<file path="src/rtl/ysyx_25030093_pkg.sv">
// rtl/ysyx_25030093_pkg.sv - shared MEMU state encoding, in_op bit positions and access sizes
package ysyx_25030093_pkg;

  typedef enum logic [1:0] {
    ST_IDLE     = 2'd0,
    ST_REQ      = 2'd1,
    ST_WAIT_RSP = 2'd2,
    ST_DONE     = 2'd3
  } memu_state_t;

  // in_op layout: [3] store, [2] unsigned load, [1:0] access size
  localparam int OP_STORE_BIT    = 3;
  localparam int OP_UNSIGNED_BIT = 2;
  localparam int OP_SIZE_MSB     = 1;
  localparam int OP_SIZE_LSB     = 0;

  localparam logic [1:0] SIZE_B = 2'b00;
  localparam logic [1:0] SIZE_H = 2'b01;
  localparam logic [1:0] SIZE_W = 2'b10;
  localparam logic [1:0] SIZE_D = 2'b11;

  // A double access on a 32-bit datapath degrades to a word access
  function automatic logic [1:0] eff_size(input logic [1:0] size, input logic has_double);
    return ((size == SIZE_D) && !has_double) ? SIZE_W : size;
  endfunction

endpackage

</file>
<file path="src/rtl/ysyx_25030093_memu_align.sv">
// rtl/ysyx_25030093_memu_align.sv - byte-lane placement for stores and lane extract/extend for loads
module ysyx_25030093_memu_align
  import ysyx_25030093_pkg::*;
#(
  parameter int XLEN  = 32,
  parameter int NB    = XLEN / 8,
  parameter int OFF_W = $clog2(XLEN / 8)
) (
  input  logic [1:0]       size,
  input  logic             is_unsigned,
  input  logic [OFF_W-1:0] off,
  input  logic [XLEN-1:0]  st_data,
  input  logic [XLEN-1:0]  rdata,
  output logic [NB-1:0]    wmask,
  output logic [XLEN-1:0]  wdata,
  output logic [XLEN-1:0]  ldata
);

  logic [NB-1:0]     base_mask;
  logic [XLEN-1:0]   shifted;
  logic [XLEN-1:0]   keep;
  logic              msb;
  logic [OFF_W+2:0]  shamt;

  assign shamt = {off, 3'b000};

  // Store side: size mask and data moved up to the addressed lane; lanes past the bus fall off
  always_comb begin
    base_mask = '0;
    case (size)
      SIZE_B:  base_mask = NB'(1);
      SIZE_H:  base_mask = NB'(3);
      SIZE_W:  base_mask = NB'(4'hF);
      default: base_mask = '1;
    endcase
    wmask = base_mask << off;
    wdata = st_data << shamt;
  end

  // Load side: bring the addressed lane down to bit 0, then keep the access width and extend
  always_comb begin
    shifted = rdata >> shamt;
    keep    = '1;
    msb     = shifted[XLEN-1];
    case (size)
      SIZE_B: begin
        keep = XLEN'(8'hFF);
        msb  = shifted[7];
      end
      SIZE_H: begin
        keep = XLEN'(16'hFFFF);
        msb  = shifted[15];
      end
      SIZE_W: begin
        keep = XLEN'(32'hFFFF_FFFF);
        msb  = shifted[31];
      end
      default: begin
        keep = '1;
        msb  = shifted[XLEN-1];
      end
    endcase
    ldata = (is_unsigned || !msb) ? (shifted & keep) : (shifted | ~keep);
  end

endmodule

</file>
<file path="src/rtl/ysyx_25030093_memu.sv">
// rtl/ysyx_25030093_memu.sv - memory-access unit FSM (optional misalign trap: YSYX_25030093_MISALIGN_CHK_EN)
module ysyx_25030093_memu
  import ysyx_25030093_pkg::*;
#(
  parameter int XLEN   = 32,
  parameter int ADDR_W = 32
) (
  input  logic                clk,
  input  logic                rst,
  input  logic                in_valid,
  output logic                in_ready,
  input  logic                in_mem_en,
  input  logic [3:0]          in_op,
  input  logic [XLEN-1:0]     in_addr,
  input  logic [XLEN-1:0]     in_wdata,
  output logic                out_valid,
  input  logic                out_ready,
  output logic [XLEN-1:0]     out_data,
  output logic                out_err,
  output logic                mem_req_valid,
  input  logic                mem_req_ready,
  output logic [ADDR_W-1:0]   mem_req_addr,
  output logic                mem_req_wen,
  output logic [XLEN-1:0]     mem_req_wdata,
  output logic [XLEN/8-1:0]   mem_req_wmask,
  input  logic                mem_rsp_valid,
  input  logic [XLEN-1:0]     mem_rsp_rdata
);

  localparam int NB    = XLEN / 8;
  localparam int OFF_W = $clog2(NB);

  memu_state_t       state;
  logic              accept;
  logic [1:0]        in_size;
  logic [OFF_W-1:0]  in_off;

  // Transaction context held from accept until the result leaves
  logic [1:0]        cap_size;
  logic              cap_store;
  logic              cap_unsigned;
  logic [OFF_W-1:0]  cap_off;

  logic [1:0]        al_size;
  logic [OFF_W-1:0]  al_off;
  logic [NB-1:0]     al_wmask;
  logic [XLEN-1:0]   al_wdata;
  logic [XLEN-1:0]   al_ldata;

  assign in_ready = (state == ST_IDLE);
  assign accept   = in_valid && in_ready;
  assign in_size  = eff_size(in_op[OP_SIZE_MSB:OP_SIZE_LSB], XLEN == 64);
  assign in_off   = in_addr[OFF_W-1:0];

  // In IDLE the aligner sees the incoming request (store lanes); afterwards the captured one (load extract)
  assign al_size = in_ready ? in_size : cap_size;
  assign al_off  = in_ready ? in_off  : cap_off;

  ysyx_25030093_memu_align #(
    .XLEN  (XLEN),
    .NB    (NB),
    .OFF_W (OFF_W)
  ) u_align (
    .size        (al_size),
    .is_unsigned (cap_unsigned),
    .off         (al_off),
    .st_data     (in_wdata),
    .rdata       (mem_rsp_rdata),
    .wmask       (al_wmask),
    .wdata       (al_wdata),
    .ldata       (al_ldata)
  );

`ifdef YSYX_25030093_MISALIGN_CHK_EN
  logic misaligned;
  logic out_err_q;

  assign out_err = out_err_q;

  // Natural-alignment test on the incoming request
  always_comb begin
    misaligned = 1'b0;
    case (in_size)
      SIZE_H:  misaligned = in_off[0];
      SIZE_W:  misaligned = |in_off[1:0];
      SIZE_D:  misaligned = |in_off;
      default: misaligned = 1'b0;
    endcase
  end
`else
  assign out_err = 1'b0;
`endif

  // Request/response sequencing with all bus and result outputs registered
  always_ff @(posedge clk) begin
    if (rst) begin
      state         <= ST_IDLE;
      cap_size      <= SIZE_B;
      cap_store     <= 1'b0;
      cap_unsigned  <= 1'b0;
      cap_off       <= '0;
      mem_req_valid <= 1'b0;
      mem_req_addr  <= '0;
      mem_req_wen   <= 1'b0;
      mem_req_wdata <= '0;
      mem_req_wmask <= '0;
      out_valid     <= 1'b0;
      out_data      <= '0;
`ifdef YSYX_25030093_MISALIGN_CHK_EN
      out_err_q     <= 1'b0;
`endif
    end else begin
      case (state)
        ST_IDLE: begin
          if (accept) begin
            cap_size     <= in_size;
            cap_store    <= in_op[OP_STORE_BIT];
            cap_unsigned <= in_op[OP_UNSIGNED_BIT];
            cap_off      <= in_off;
`ifdef YSYX_25030093_MISALIGN_CHK_EN
            out_err_q    <= 1'b0;
`endif
            if (!in_mem_en) begin
              out_data  <= in_addr;
              out_valid <= 1'b1;
              state     <= ST_DONE;
            end
`ifdef YSYX_25030093_MISALIGN_CHK_EN
            else if (misaligned) begin
              out_data  <= '0;
              out_err_q <= 1'b1;
              out_valid <= 1'b1;
              state     <= ST_DONE;
            end
`endif
            else begin
              mem_req_valid <= 1'b1;
              mem_req_addr  <= in_addr[ADDR_W-1:0];
              mem_req_wen   <= in_op[OP_STORE_BIT];
              mem_req_wdata <= al_wdata;
              mem_req_wmask <= al_wmask;
              state         <= ST_REQ;
            end
          end
        end
        ST_REQ: begin
          if (mem_req_ready) begin
            mem_req_valid <= 1'b0;
            state         <= ST_WAIT_RSP;
          end
        end
        ST_WAIT_RSP: begin
          if (mem_rsp_valid) begin
            out_data  <= cap_store ? '0 : al_ldata;
            out_valid <= 1'b1;
            state     <= ST_DONE;
          end
        end
        ST_DONE: begin
          if (out_ready) begin
            out_valid <= 1'b0;
            state     <= ST_IDLE;
          end
        end
        default: state <= ST_IDLE;
      endcase
    end
  end

endmodule

</file>
<file path="config.mk">
export PLATFORM = ihp-sg13g2
export DESIGN_NAME = ysyx_25030093_memu
export DESIGN_NICKNAME = d
export VERILOG_FILES = /design/src/rtl/ysyx_25030093_pkg.sv /design/src/rtl/ysyx_25030093_memu_align.sv /design/src/rtl/ysyx_25030093_memu.sv
export SDC_FILE = /design/constraint.sdc
export NUM_CORES = 1
export LEC_CHECK = 0
export CAP_MARGIN = 20
export CELL_PAD_IN_SITES_DETAIL_PLACEMENT = 1
export CELL_PAD_IN_SITES_GLOBAL_PLACEMENT = 1
export CORE_MARGIN = 22
export CORE_UTILIZATION = 44
export CTS_CLUSTER_SIZE = 5
export DETAILED_ROUTE_END_ITERATION = 10
export DONT_BUFFER_PORTS = 1
export MAX_ROUTING_LAYER = Metal4
export PLACE_DENSITY_LB_ADDON = 0.1
export SETUP_SLACK_MARGIN = 0.15
export SLEW_MARGIN = 20
export SYNTH_ARGS = -nofsm -noshare
export SYNTH_HDL_FRONTEND = slang
export SYNTH_SLANG_ARGS = --single-unit
</file>
<file path="constraint.sdc">
create_clock -name clk -period 1.61 [get_ports clk]
set_input_delay 0.322 -clock clk [delete_from_list [all_inputs] [get_ports clk]]
set_output_delay 0.322 -clock clk [all_outputs]
set_load 0.05 [all_outputs]
</file>
==> results of run 1 <==
[metal layers]
metal	up-vias	global-route usage [%]	share of wire (%)	wire length (um)
Metal1	2834	-	-	-
Metal3	165	16.2	45	15200
Metal5	-	-	0	0
Metal4	0	0.618	4.1	1390
Metal2	2812	26.2	51	17300
[placed cells by master, fill, tap and decap left out, drive strengths merged, types with 22 or more instances in the layout]
master	n
nand2	101
a22oi	24
nor2	54
a21oi	86
o21ai	51
dfrbpq	111
tiehi	111
a221oi	36
mux2	62
buf	118
nand2b	22
[report_power, final]
group | internal (W) | switching, W
clock | 0.00149 | 0.000806
sequential | 0.00401 | 0.000434
combinational | 0.000540 | 0.000632
total | 0.00604 | 0.00187
[synth_stat cells]
master / count / area [um^2]
dfrbpq_1: 111 / 5440
nand2_1: 101 / 733
a21oi_1: 84 / 762
mux2_1: 61 / 1110
nor2_1: 52 / 377
buf_1: 51 / 370
o21ai_1: 51 / 463
a221oi_1: 36 / 523
a22oi_1: 24 / 260
nand2b_1: 22 / 200
nor3_1: 17 / 154
and2_1: 15 / 136
buf_2: 12 / 109
nand3_1: 12 / 109
nor2b_1: 10 / 90.7
nor4_1: 9 / 98.0
inv_1: 8 / 43.5
and4_1: 7 / 102
nand3b_1: 7 / 88.9
buf_8: 5 / 118
a21o_1: 4 / 50.8
buf_4: 4 / 58.1
or2_1: 3 / 27.2
a21oi_2: 2 / 29.0
nor2_2: 2 / 21.8
and3_1: 1 / 12.7
inv_2: 1 / 7.26
mux2_2: 1 / 20.0
mux4_1: 1 / 38.1
tiehi: 1 / 7.26
tielo: 1 / 7.26
[how the worst max path moves through the flow]
stage | startpoint | slack (ns) | cells after the start | endpoint
final | state[1]$_SDFFE_PP0P_ | 0.17 | 8 | out_data[14]$_SDFFE_PP0P_
after CTS | state[1]$_SDFFE_PP0P_ | 0.14 | 9 | out_data[18]$_SDFFE_PP0P_
after global routing | state[1]$_SDFFE_PP0P_ | 0.08 | 7 | out_data[18]$_SDFFE_PP0P_
after detailed placement | state[0]$_SDFFE_PP0P_ | 0.05 | 7 | mem_req_wdata[17]$_SDFFE_PP0P_
after floorplan | state[0]$_SDFFE_PP0P_ | 0.14 | 11 | out_data[16]$_SDFFE_PP0P_
after global placement | state[0]$_SDFFE_PP0P_ | 0.1 | 7 | mem_req_wdata[17]$_SDFFE_PP0P_
[repair_timing]
item                       CTS  global route
setup endpoints to repair   65            81
setup buffers                9             8
pin swaps                    2            23
resized for setup           18            42
[worst max-delay path: stages (launching register included)]
cell      delay, ns
dfrbpq_1       0.18
or2_1          0.15
mux2_2         0.20
buf_4          0.14
buf_2          0.10
mux2_1         0.19
a221oi_1       0.17
nand3b_1       0.12
a21oi_1        0.07
[stage by stage]
stage	cells	cell area (um^2)	hold WS, ns	setup slack [ns]
floorplan	826	12400	0.288	0.143
global placement	838	12400	0.324	0.0996
detailed placement	838	12400	0.327	0.0454
CTS	865	13300	0.0966	0.142
global route	873	13600	0.0967	0.0754
finish	873	13600	0.0802	0.168
[kinds of logic after synthesis]
family          synth area share (%)
buf+inv                         6.11
simple gates                    18.6
other cells                    0.126
flops                           47.0
mux                             10.1
compound gates                  18.1
[cell type report]
| type | instances | area (um^2) |
|---|---|---|
| multi-input combinational | 522 | 5530 |
| tie | 112 | 813 |
| timing repair buffer | 101 | 974 |
| clock inverter | 1 | 5.44 |
| clock buffer | 17 | 749 |
| fill | 1702 | 12100 |
| sequential | 111 | 5440 |
| inverter | 9 | 56.2 |
[state kept, by name, indices dropped and copies added (netlist names)]
register,flops
cap_off,2
cap_size,2
cap_store,1
cap_unsigned,1
mem_req_addr,32
mem_req_valid,1
mem_req_wdata,32
mem_req_wen,1
mem_req_wmask,4
out_data,32
out_valid,1
state,2
==> impl_metrics.toml, run 1 <==
[status]
status = "finished with violations"
violations = "max-fanout violations"

[synth]
synthesis.area_mm2 = 0.0116
syn_area_per_cell_um2 = 16.1
yosysSeqAreaShare_pct = 47.0
ys_ff_latch = 111
yosysUniqueCellTypes = 31
postSynthCellCount = 716
ys.warnings.count = 1

[global_route]
grt_usage_pct = 14.5
grt_max_degree = 88
grt_antenna_before_repair = 0
grt_first_pass_wirelength_um = 48700
grt_pass1_vias = 5990
grt_overflow_total = 0

[floorplan]
die_h_um = 206
coreArea_mm2 = 0.0257
num_tap_cells = 0
die_w_um = 206
fp-row-count = 42
num_io_pins = 212
die-area_mm2 = 0.0425
initial_utilization_pct = 45.0

[clocking]
cts_buffers = 17
cts_tree = "done"
cts_htree_levels = 4
cts.sinks = 111
clk_pin_slew_ns = 0.03
cts_root_buffer = "buf_8"
postCtsHoldBufs = 0
insertion_delay_ns = 0.30
clk_path_buf_depth = 2

[setup_path]
worst_r2r_endpoint = "out_data[14]$_SDFFE_PP0P_"
path_max_fanout = 7
regToRegSetupSlack_ns = 0.17
critPathCaptureType = "register"
crit_type = "reg -> reg"
critical_path_arrival_ns = 1.62
start_kind = "register"
worstPathRequired_ns = 1.79
r2r_cells = 8
r2r-start = "state[1]$_SDFFE_PP0P_"

[sta]
final.period_utilization_pct = 89.6
fin_crit_ns = 1.44
finalHoldViolations = 0
finClkSkew_ns = 0.00422
fin_setup_tns_ns = 0
worst_slew_pin_slew_ns = 0.292
slew_violations = 0
setup_viol = 0
rsz0062_at_grt = "true"
slew_headroom_pct = 88.3
drv_fanout = 1
fmax_mhz = 693

[place]
place_congestion = 0.701
dp_hpwl_um = 27400
io_buffers = 0

[power]
peakVddDrop_mv = 14.1
p_leak_nw = 750
power_w = 0.00791
powerDensity_mw_per_mm2 = 583

[drt]
detail_route.wirelength_um = 33900
final_antenna_net_count = 0
vias_per_cell = 6.66
drc_errors = 0
vias = 5811
first_pass_iters = 4
drtIter0Drc = 378
routedWlPerCell_um = 38.8

[worst_hold_path]
holdPathStages = 1
hp-class = "in -> reg"
hold_start = "rst"
min_to = "mem_req_addr[25]$_SDFFE_PP0P_"

[flow_run]
maxCapViolations = 0

[finish]
diodes = 0
fin_util_pct = 52.8
nets = 981
final_layout_size_suffix_gt1_share_pct = 10.2
syn_to_final_growth_pct = 17.4
Note: power is estimated with default switching activity, not from simulation.
==> run 2, diff against run 1 <==
ABC_AREA = 1   (was default)
CORE_MARGIN = default   (was 22)
CORE_UTILIZATION = 51   (was 44)
clock period = 1.8 ns   (was 1.61 ns; I/O delays follow)
==> run 2 against run 1 <==
Net effect: the flow still finishes with violations (max-fanout violations); routed wire length decreased by 7.1%; sequential share of layout area is 2.4 points higher; non-clock buffer count increased by 9; worst hold slack improved by 0.030 ns; combinational power up 34%; first-iteration DRC count increased by 9.0%; cell count is 6.6% higher; register-to-register slack improved by 0.05 ns; critical endpoint is now out_data[20]$_SDFFE_PP0P_.
==> impl_metrics.toml, run 2 <==
[synth]
yosysSeqAreaShare_pct = 50.2
yosysTopAreaCell = "dfrbpq_1"
synthTopCellsByArea = "dfrbpq_1 50%, a21oi_1 14%, o21ai_1 13%, nand2_1 4.5%, inv_1 3.8%"
synthTopCellsByCount = "172 x a21oi_1, 159 x o21ai_1, 111 x dfrbpq_1"
ys.warnings.count = 1
yosysUniqueCellTypes = 25
postSynthCellCount = 754
synth_ff_type = "dfrbpq_1"
synthesis.area_mm2 = 0.0108
ys_ff_latch = 111
synth_most_common_cell = "a21oi_1"
syn_area_per_cell_um2 = 14.4
synth_top_area_share_pct = 50.2

[drt]
metal3_length_um = 12500
wl_metal2_um = 17700
detail_route.wirelength_um = 31500
drc_errors = 0
first_pass_iters = 4
vias_per_cell = 6.44
routedWlPerCell_um = 33.8
drtIter0Drc = 412
highest_layer = "Metal4"
vias = 5997
dr_wl_metal4_um = 1280
final_antenna_net_count = 0

[floorplan]
initial_utilization_pct = 51.9
num_tap_cells = 0
die-area_mm2 = 0.0327
fp-row-count = 38
coreArea_mm2 = 0.0209
num_io_pins = 212
die_h_um = 181
die_w_um = 181

[finish]
final_common_cell = "a21oi_1"
syn_to_final_growth_pct = 18.4
final_cell_count_no_fill = 931
final_area_mm2 = 0.0128
final_layout_size_suffix_gt1_share_pct = 7.20
fin_util_pct = 61.4
diodes = 0
final_cell_mix = "172 x a21oi_1, 159 x o21ai_1, 111 x tiehi"
nets = 1039
reg.largest.list = "mem_req_addr: 32 flops, mem_req_wdata: 32 flops, out_data: 32 flops"

[setup_path]
cp.buffers_inverters = 4
critPathCaptureType = "register"
crit_type = "reg -> reg"
worstPathRequired_ns = 1.98
critical_path_arrival_ns = 1.76
critPathTopFamily = "simple AND/OR/NAND/NOR gates"
worstPathCellList = "nor2_2, buf_2, buf_8, nand3_1, nand2_2, inv_1, nor2_1, nand2_1, nand3_1, nand2_2, nand2_2, buf_4, nand3_1, a21oi_1"
start_kind = "register"
max_stage_delay_ns = 0.21
slowest_stage = "dfrbpq_2"
path_max_fanout = 8

[sta]
drv_fanout = 1
slew_violations = 0
worst_slew_pin_slew_ns = 0.336
rsz0062_at_grt = "false"
finClkSkew_ns = 0.0198
finalHoldViolations = 0
fin_crit_ns = 1.59
final.period_utilization_pct = 88.1
setup_viol = 0
fmax_mhz = 631
fin_setup_tns_ns = 0
slew_headroom_pct = 86.6

[global_route]
grt_overflow_total = 0
grt_max_degree = 25
grt_antenna_before_repair = 0
grt_pass1_vias = 5957
grt_usage_pct = 17.7
grt_first_pass_wirelength_um = 46800

[power]
powerDensity_mw_per_mm2 = 630
power_w = 0.00808
p_leak_nw = 469
p_seq_share_pct = 55.3
peakVddDrop_mv = 9.69
power_frac_clock_pct = 25.3
comb_power_share_pct = 19.4
switching_share_pct = 30.2
p_int_w = 0.00563
p_switching_w = 0.00244

[clocking]
cts_htree_levels = 4
cts.sinks = 111
insertion_delay_ns = 0.31
cts_root_buffer = "buf_8"
clk_path_buf_depth = 2
clk_pin_slew_ns = 0.03
cts_buffers = 17
postCtsHoldBufs = 0
cts_tree = "done"

[flow_run]
maxCapViolations = 0

[place]
dp_hpwl_um = 25900
place_congestion = 0.712
post-place-cells = 896
io_buffers = 0
placed_cell_area_mm2 = 0.0119

[status]
violations = "max-fanout violations"
status = "finished with violations"

[worst_hold_path]
hp-class = "in -> reg"
run 2: cell count changes after synthesis, moves of 14 or more:
cell	delta
nor3_1	-15
a22oi_1	-15
a221oi_1	-34
and2_1	-15
mux2_1	-60
nand2b_1	-14
nor2_1	-22
inv_1	+68
nand2_1	-34
nand3_1	+27
a21oi_1	+88
o21ai_1	+108
run 2: final timing paths:
kind | start | endpoint | slack (ns) | cells past startpoint
worst max-delay path | state[0]$_SDFFE_PP0P_ | out_data[20]$_SDFFE_PP0P_ | 0.21 | 14
worst min-delay path | rst | mem_req_wdata[9]$_SDFFE_PP0P_ | 0.11 | 1
worst max register to register | state[0]$_SDFFE_PP0P_ | out_data[20]$_SDFFE_PP0P_ | 0.21 | 14
worst min register to register | cap_store$_SDFFE_PP0P_ | cap_store$_SDFFE_PP0P_ | 0.30 | 2
run 2: per-layer routing:
metal   track usage (%)  vias to the layer above
Metal5                -                        -
Metal2             35.9                     2905
Metal3             17.4                      194
Metal1                -                     2898
Metal4                0                        0
run 2: worst register-to-register path, stage delays in order, from the launching register on:
cell and delay, ns:
dfrbpq_2 0.21, nor2_2 0.12, buf_2 0.13, buf_8 0.10
nand3_1 0.09, nand2_2 0.06, inv_1 0.05, nor2_1 0.08
nand2_1 0.07, nand3_1 0.06, nand2_2 0.07, nand2_2 0.09
buf_4 0.14, nand3_1 0.10, a21oi_1 0.10
run 2: final cells by class:
type | count | area (um^2)
inverters | 79 | 441
flip-flops and latches | 111 | 5440
tie cells | 112 | 813
multi-input cells | 501 | 4460
repair buffers | 110 | 911
fillers | 1456 | 8070
clock buffers | 17 | 749
clock inverters | 1 | 5.44
run 2: timing repair:
item,CTS,global route
resized for setup,6,25
pin swaps,3,4
endpoints found under the setup margin,16,78
setup buffers,6,11
run 2: through the flow:
stage               setup WS (ns)  hold slack, ns
global placement            0.217           0.284
detailed placement          0.120           0.294
global route                0.125          0.0999
floorplan                   0.449           0.267
CTS                         0.151           0.107
finish                      0.214           0.110
run 2: kinds of logic (layout without fill, tap and decap cells):
group / count (synthesis) / after routing / share of synthesized area, %
AOI/OAI and AO/OA: 345 / 345 / 29.3
buffers and inverters: 140 / 207 / 8.74
DFF: 111 / 111 / 50.2
muxes: 1 / 1 / 0.167
other: 2 / 112 / 0.134
and+or+nand+nor: 155 / 155 / 11.5
run 2: power groups by stage:
stage	registers, W	clock network [W]	logic (W)
floorplan	0.00441	0	0.00102
global placement	0.00450	0	0.00135
detailed placement	0.00451	0	0.00142
CTS	0.00448	0.00206	0.00146
global route	0.00450	0.00216	0.00174
finish	0.00447	0.00204	0.00157
